### config.mk
export PLATFORM = asap7
export DESIGN_NAME = sine_pwm_dac
export DESIGN_NICKNAME = d
export VERILOG_FILES = /design/src/rtl/sine_dac_pkg.sv /design/src/rtl/sine_pwm_dac_tick_gen.sv /design/src/rtl/sine_pwm_dac.sv
export SDC_FILE = /design/constraint.sdc
export NUM_CORES = 1
export LEC_CHECK = 0
export ABC_AREA = 1
export ABC_CLOCK_PERIOD_IN_PS = 340
export BUFFER_PORTS_ARGS = -buffer_cell BUFx2_ASAP7_75t_R
export CAP_MARGIN = 30
export CORE_ASPECT_RATIO = 1.25
export CORE_MARGIN = 1
export CORE_UTILIZATION = 45
export CORNER = TC
export CTS_CLUSTER_DIAMETER = 5
export DETAILED_ROUTE_END_ITERATION = 6
export HOLD_SLACK_MARGIN = 5.0
export PLACE_DENSITY = 0.66
export RECOVER_POWER = 25
export SLEW_MARGIN = 5
export SYNTH_ARGS = -nofsm -noshare
export SYNTH_HDL_FRONTEND = slang
export SYNTH_SLANG_ARGS = --single-unit
### constraint.sdc
# times in ps, capacitances in fF
create_clock -name clk -period 340 [get_ports clk]
set_input_delay 17 -clock clk [delete_from_list [all_inputs] [get_ports clk]]
set_output_delay 17 -clock clk [all_outputs]
set_load 2 [all_outputs]
### src/rtl/sine_dac_pkg.sv
// rtl/sine_dac_pkg.sv - shared constants and helpers for the sine PWM DAC output stage
//
// Contents:
//   DAC_WIDTH    default sample / PWM counter width
//   DAC_MIDSCALE mid-scale code for DAC_WIDTH (offset-binary zero)
//   DAC_MAX      last counter value of a PWM period for DAC_WIDTH
//   midscale(w)  mid-scale code for an arbitrary width
//   max_code(w)  all-ones code for an arbitrary width
package sine_dac_pkg;

    function automatic int midscale(input int w);
        return 1 << (w - 1);
    endfunction

    function automatic int max_code(input int w);
        return (1 << w) - 1;
    endfunction

    localparam int DAC_WIDTH    = 8;
    localparam int DAC_MIDSCALE = midscale(DAC_WIDTH);
    localparam int DAC_MAX      = max_code(DAC_WIDTH);

endpackage

### src/rtl/sine_pwm_dac_tick_gen.sv
// rtl/sine_pwm_dac_tick_gen.sv - PWM tick prescaler (module pwm_tick_gen)
//
// Ports:
//   clk    in   clock
//   reset  in   synchronous, active-high reset; clears the prescaler to 0
//   tick   out  high for one clk cycle every PRESCALE cycles (when the
//                prescaler sits at PRESCALE-1); constantly high for PRESCALE=1
module pwm_tick_gen #(
    parameter int PRESCALE = 1
) (
    input  logic clk,
    input  logic reset,
    output logic tick
);

    localparam int            PW   = (PRESCALE > 1) ? $clog2(PRESCALE) : 1;
    localparam logic [PW-1:0] LAST = PW'(PRESCALE - 1);

    logic [PW-1:0] pcnt;

    always_ff @(posedge clk) begin
        if (reset) begin
            pcnt <= '0;
        end else if (pcnt == LAST) begin
            pcnt <= '0;
        end else begin
            pcnt <= pcnt + 1'b1;
        end
    end

    assign tick = (pcnt == LAST);

endmodule

### src/rtl/sine_pwm_dac.sv
// rtl/sine_pwm_dac.sv - sample-to-PWM output stage fed by the sine lookup table
//
// Optional feature: define PWM_DAC_PRESCALE_EN to divide the PWM tick by
// PRESCALE through pwm_tick_gen; otherwise the counter ticks every clk.
//
// Ports:
//   clk           in   clock
//   reset         in   synchronous, active-high reset
//   sample_in     in   WIDTH-bit offset-binary sample
//   sample_valid  in   sample_in valid this cycle
//   sample_req    out  one-cycle strobe after each period boundary
//   pwm_out       out  registered PWM pin (cnt < duty)
//   duty          out  duty value currently in force
//   underrun      out  sticky: boundary reached with nothing pending
//   overrun       out  sticky: pending sample overwritten before use
module sine_pwm_dac
    import sine_dac_pkg::*;
#(
    parameter int WIDTH    = DAC_WIDTH,
    parameter int PRESCALE = 1
) (
    input  logic             clk,
    input  logic             reset,
    input  logic [WIDTH-1:0] sample_in,
    input  logic             sample_valid,
    output logic             sample_req,
    output logic             pwm_out,
    output logic [WIDTH-1:0] duty,
    output logic             underrun,
    output logic             overrun
);

    localparam logic [WIDTH-1:0] MIDSCALE = WIDTH'(midscale(WIDTH));
    localparam logic [WIDTH-1:0] MAX      = WIDTH'(max_code(WIDTH));

    if (PRESCALE < 1) begin : g_bad_prescale
        $error("sine_pwm_dac: PRESCALE must be at least 1");
    end

    logic             tick;
    logic             boundary;
    logic             consume;
    logic [WIDTH-1:0] cnt;
    logic [WIDTH-1:0] hold;
    logic             pending;

`ifdef PWM_DAC_PRESCALE_EN
    pwm_tick_gen #(
        .PRESCALE (PRESCALE)
    ) u_tick_gen (
        .clk   (clk),
        .reset (reset),
        .tick  (tick)
    );
`else
    assign tick = 1'b1;
`endif

    assign boundary = tick && (cnt == MAX);
    // The boundary takes the pending sample in the same edge a new one may
    // arrive, so a simultaneous write is not an overwrite.
    assign consume  = boundary && pending;

    always_ff @(posedge clk) begin
        if (reset) begin
            cnt        <= '0;
            duty       <= MIDSCALE;
            hold       <= '0;
            pending    <= 1'b0;
            pwm_out    <= 1'b0;
            sample_req <= 1'b0;
            underrun   <= 1'b0;
            overrun    <= 1'b0;
        end else begin
            if (tick) begin
                cnt <= cnt + 1'b1;
            end

            sample_req <= boundary;
            pwm_out    <= (cnt < duty);

            if (boundary) begin
                if (pending) begin
                    duty <= hold;
                end else begin
                    underrun <= 1'b1;
                end
            end

            // A sample arriving on an empty boundary only becomes pending;
            // it is never bypassed straight into duty.
            if (sample_valid) begin
                hold    <= sample_in;
                pending <= 1'b1;
                if (pending && !consume) begin
                    overrun <= 1'b1;
                end
            end else if (consume) begin
                pending <= 1'b0;
            end
        end
    end

endmodule

==> results of run 1 <==
==> worst register-to-register path, delay by kind of cell (launching register included) <==
kind	cells	stage delay [ps]
flip-flops	1	69
AO/OA/AOI/OAI	2	33
AND/OR/NAND/NOR	4	134
==> cell families (layout without fill, tap and decap cells) <==
kind of cell | count (synthesis) | in the layout | synth area share, %
adder cells (fa/ha/maj) | 2 | 2 | 1.21
XOR/XNOR | 3 | 3 | 2.22
flip-flops | 29 | 29 | 39.0
AO/OA/AOI/OAI | 45 | 45 | 22.3
buffers and inverters | 38 | 81 | 9.49
AND/OR/NAND/NOR | 46 | 46 | 25.7
==> final timing paths <==
kind                 from       to  slack (ps)
min          sample_valid  pending          15
max reg2reg        cnt[1]  duty[5]          90
max                cnt[1]  duty[5]          90
min reg2reg       overrun  overrun          53
==> where the power goes <==
| part | switching [mW] | internal [mW] | leakage, nW |
|---|---|---|---|
| Clock | 0.0379 | 0.0506 | 1.27 |
| Combinational | 0.0119 | 0.0110 | 15.3 |
| Sequential | 0.00185 | 0.103 | 6.45 |
| Total | 0.0516 | 0.165 | 23.0 |
==> flip-flops by register name, indices dropped and copies added (netlist names) <==
name	cells
cnt	8
pwm_out	1
sample_req	1
duty	8
hold	8
overrun	1
pending	1
underrun	1
==> stage by stage <==
stage          total power [mW]  worst slack, ps  cell area [sq um]  utilization (%)  instances
2_1_floorplan             0.126              113               21.7                -        163
6_report                  0.217             89.7               26.6             57.2        262
4_1_cts                   0.218             95.6               26.7             57.3        262
5_1_grt                   0.222             79.3               26.6             57.2        262
3_3_place_gp              0.129             95.1               24.4             52.4        236
3_5_place_dp              0.129             96.7               24.4             52.4        236
==> per-layer routing <==
layer / vias up / track usage [%] / wire, microns
M7: - / 0 / 0
M6: 0 / 0 / 0
M5: 0 / 2.68 / 16
M4: 20 / 2.92 / 19
M3: 42 / 12.8 / 177
M2: 714 / 10.6 / 116
M1: 599 / - / -
==> final cells by class <==
cell class	count	area [sq um]	share of cell area, %
Sequential cell	29	8.46	31.8
Tap cell	56	1.63	6.13
Timing Repair Buffer	41	3.00	11.3
Multi-Input combinational cell	96	11.1	41.7
Clock buffer	7	0.919	3.45
Clock inverter	1	0.0729	0.274
Inverter	32	1.44	5.42
==> repair_timing <==
item	CTS	global route
setup endpoints to repair	0	0
hold buffers	18	0
endpoints found under the hold margin	17	0
==> layout by cell type (no fill, tap or decap), types with 2 or more instances in the layout <==
cell type,netlist,final
BUFx2,3,45
INVx1,31,31
DFFHQNx1,29,29
OA21x2,21,21
NOR2x1,14,15
AOI21x1,11,11
NAND3x1,10,10
OAI21x1,9,9
NAND2x1,6,6
AND3x1,4,4
AO21x1,3,3
XOR2x2,3,3
NOR2x2,3,2
NAND2x2,2,2
NOR3x2,2,2
MAJx2,2,2
==> impl_results.md, run 1 <==
- DRC Markers: 0
- Later-pin clock latency in the skew report: 51 ps
- Routed WL per cell: 1.26 microns
- Largest net degree at the start of global routing: 16
- Cell variety after synth: 25
- Resized Gates After CTS: 0
- First-pass GRT wire length: 605 microns
- CP max-delay cell: DFFHQNx1
- CP Max Fanout: 10
- Antenna Nets Post-Route: 0
- DRT iter0 DRCs: 9
- H-Tree Depth: 2
- Clock buffer depth: 2
- Core ar.: 46.5 sq um
- Grt total ovfl: 0
- Vias in the first global route: 1433
- Port Buffers: 22
- CP cell instances: NOR2x1 > NAND2x2 > NOR3x2 > NAND2x2 > OAI21x1 > AOI21x1
- HP Class: primary input to register
- Detailed placement HPWL: 256 microns
- Mapped Avg Cell Area: 0.133 sq um
- Total global-route track usage: 5.96%
- Final setup viols: 0
- Worst Reg-to-Reg Cells: 6
- Syn-to-layout area delta: 22.9%
- Leakage Power: 23.0 nW
- Ys flop type: DFFHQNx1
- Clk slew on worst S/H paths: 32 ps
- Vias: 1375
- Final count of hold timing violations: 0
- Die ar.: 80.1 sq um
- Crit start category: register
- Yosys synthesis warning count: 1
- Ports: 23
- CP required: 375 ps
- CTS tree: done
- VDD IR max: 1610 uV
- Synth cell count leaders: INVx1 (31), DFFHQNx1 (29), OA21x2 (21)
- Slew margin rel.: 64.8%
- Clock Skews: 4.90 ps
- Share of cells above drive strength 1: 41.3%
- Area leader, netlist: DFFHQNx1
- Die X: 8.21 microns
- Site Rows: 28
- Crit-path leading delay family: simple AND/OR/NAND/NOR gates
- Cell with the most instances after synthesis: INVx1
- Tmin final: 250 ps
- First-pass DRT Iterations: 4
- Routability cong.: 0.486
- Mapped Area: 21.7 sq um
- Hold Path Cell Cnt: 3
- Initial core utilization: 46.6%
- Crit Path Class: register to register
- Setup Buffers After CTS: 0
- Number of CTS-inserted buffers: 5
- Synthesis-stage register bit count: 29
- # diodes: 0
- Final period util: 73.6%
- Clock Sinks: 29
- Crit path buffers/inverters: 0
- RSZ-0062 raised after global routing: no
- Post-Syn Instances: 163
- Share of the synthesized area in the top cell type: 39.0%
- Worst path max stage delay: 69 ps
- Crit. End Element: register
- Fmax: 3.99 GHz
- Sequential cell area fraction in the yosys report: 39.0%
- Final nets: 216
- Crit path depth: 6
- Final WL: 330 microns
- Height of the die: 9.76 microns
- Slew @ Worst Pin: 113 ps
- Synth top area cells: DFFHQNx1 (39%), OA21x2 (9.9%), NAND3x1 (7.4%), INVx1 (6.3%), AOI21x1 (5.9%)
- Fillers: 255
- Worst path arrival time: 286 ps
- TNS Setup: 0 ps
- Avg Vias per Cell: 5.25
- Maxcap violations: 0
- Synth Net Count: 174
- Most frequent cell on the critical path: NAND2x2
- Max Slew Vio Count: 0
- PD cells: 8140 nW/um^2
- Min Hold Slack: 14.8 ps
- Async S/R FF share, synth: 0%
- Root buffer cell: BUFx2
- Status: completed
(Power assumes the default switching activity.)
==> run 2: changes to the inputs <==
Settings changed: ABC_CLOCK_PERIOD_IN_PS 340 to 205, PLACE_DENSITY 0.66 to 0.69.
Clock period 340 ps to 205 ps, I/O delays scaled along.
==> run 2 against run 1 <==
  * The flow now finishes with violations (negative setup slack)
  * Non-clock buffer count grew 25
  * Register-to-register slack lost 100 ps
  * Sequential cell count is the same
  * Critical path type unchanged
  * Combinational power grew 97%
  * Sequential power grew 66%
  * Sequential share of layout area shrank 2.6 points
  * Clock power grew 5.6%
  * Clock skew shrank 1.5 ps
  * Die area is the same
  * Highest routed layer unchanged
==> impl_results.md, run 2 (synthesis gave the netlist of run 1 again) <==
- Core Util, Final: 62.4%
- Clock Sinks: 29
- DRT iter0 DRCs: 7
- # diodes: 0
- Worst path arrival time: 266 ps
- Crit-path leading delay family: simple AND/OR/NAND/NOR gates
- Crit. End Element: register
- Port Buffers: 22
- First-pass GRT wire length: 621 microns
- Hold Crit Endpoint: pending
- Fmax: 4.55 GHz
- Maxcap violations: 0
- Die X: 8.21 microns
- Number of CTS-inserted buffers: 5
- Hold Path Cell Cnt: 3
- Routability cong.: 0.504
- Final nets: 241
- Crit Path Class: register to register
- Clock buffer depth: 2
- Worst min-delay path startpoint: sample_valid
- Largest net degree at the start of global routing: 16
- Worst reg2reg startpoint: cnt[0]
- Root buffer cell: BUFx2
- CTS tree: done
- Height of the die: 9.76 microns
- Failing checks: negative setup slack
- Max Slew Vio Count: 0
- Commonest non-fill, non-tap cells in the layout: BUFx2 (49), INVx1 (30), DFFHQNx1 (29), OA21x2 (21), BUFx3 (18)
- Total global-route track usage: 6.11%
- Core ar.: 46.5 sq um
- Biggest regs: cnt x8, duty x8, hold x8
- Routed WL per cell: 1.27 microns
- HP Class: primary input to register
- Post-place setup slack: -16.0 ps
- Site Rows: 28
- Status: finished, violations left
- Slew @ Worst Pin: 106 ps
- Share of cells above drive strength 1: 49.4%
- Vias: 1503
- Final period util: 107%
- Syn-to-layout area delta: 34.1%
- Vias in the first global route: 1504
- First-pass DRT Iterations: 4
- RSZ-0062 raised after global routing: yes
- Flop-to-flop setup slack: -15 ps
- Later-pin clock latency in the skew report: 48 ps
- Final count of hold timing violations: 0
- Worst path max stage delay: 66 ps
- M2 wire length: 127 microns
- Detailed placement HPWL: 266 microns
- Die ar.: 80.1 sq um
- Initial core utilization: 46.6%
- CP max-delay cell: DFFHQNx1
- Ports: 23
- Clock Skews: 3.38 ps
- Leakage Power: 28.0 nW
- Worst Slack Setup Final: -14.9 ps
- M3 WL post-DR: 203 microns
- CP required: 251 ps
- Antenna Nets Post-Route: 0
- Crit start category: register
- Worst Reg-to-Reg Cells: 7
- Avg Vias per Cell: 5.24
- TNS Setup: -151 ps
- Clk slew on worst S/H paths: 27 ps
- Most common cell after layout, fill and taps aside: BUFx2
- Slew margin rel.: 66.9%
- Reg2reg end: underrun
- H-Tree Depth: 2
- Crit path buffers/inverters: 1
- PD cells: 10800 nW/um^2
- Fillers: 249
- Tmin final: 220 ps
- CP Max Fanout: 4
- VDD IR max: 2990 uV
- M4 WL: 17 microns
- DRC Markers: 0
- Final setup viols: 12
- CP cell instances: NOR2x2 > NAND2x2 > NOR3x2 > NAND2x2 > BUFx3 > NOR2x2 > AO21x2
- Grt total ovfl: 0
- Final WL: 364 microns
run 2: area by class of cell:
type                            instances  area (sq um)  area share (%)
Timing Repair Buffer                   66          5.55            19.1
Multi-Input combinational cell         96          11.3            39.1
Sequential cell                        29          8.46            29.1
Tap cell                               56          1.63            5.62
Inverter                               32          1.47            5.07
Clock buffer                            8         0.583            2.01
run 2: per-stage QoR:
| step | area [sq um] | hold WS [ps] | instances | power (mW) |
|---|---|---|---|---|
| after global placement | 25.5 | 37.2 | 248 | 0.217 |
| final | 29.0 | 12.2 | 287 | 0.313 |
| after global routing | 29.0 | 9.35 | 287 | 0.322 |
| after CTS | 28.1 | 9.12 | 279 | 0.312 |
| after floorplan | 21.7 | 20.9 | 163 | 0.209 |
| after detailed placement | 25.5 | 37.4 | 248 | 0.217 |
run 2: power breakdown:
group,leakage (nW),switching [mW],internal (mW)
combinational,21.0,0.0220,0.0230
sequential,6.45,0.00284,0.172
clock,0.546,0.0545,0.0390
run 2: per-layer routing:
metal / track usage, % / vias up / share of wire (%)
M6: 0 / 0 / 0
M5: 2.41 / 0 / 4.1
M7: 0 / - / 0
M4: 2.61 / 16 / 4.7
M3: 13.7 / 47 / 56
M1: - / 648 / -
M2: 10.9 / 792 / 35
run 2: timing repair:
action                                  in CTS  in global routing
hold endpoints to repair                    12                  0
hold buffers                                19                  0
setup buffers                                4                  7
pin swaps                                    8                  5
gates cloned                                 0                  1
endpoints found under the setup margin      12                 12
resized for setup                            2                  6
run 2: worst max-delay path by stage:
stage | start | depth (start not counted) | endpoint | slack [ps]
4_1_cts | cnt[5] | 8 | duty[1] | -16
3_5_place_dp | cnt[0] | 6 | duty[2] | -16
5_1_grt | cnt[0] | 7 | duty[0] | -22
2_1_floorplan | cnt[5] | 5 | pending | -22
3_3_place_gp | cnt[0] | 6 | duty[2] | -11
6_report | cnt[0] | 7 | underrun | -15
run 2: worst reg2reg max path: stages, from the launching register on:
cell      delay [ps]
DFFHQNx1          66
NOR2x2            28
NAND2x2           23
NOR3x2            19
NAND2x2           21
BUFx3             24
NOR2x2            10
AO21x2            27
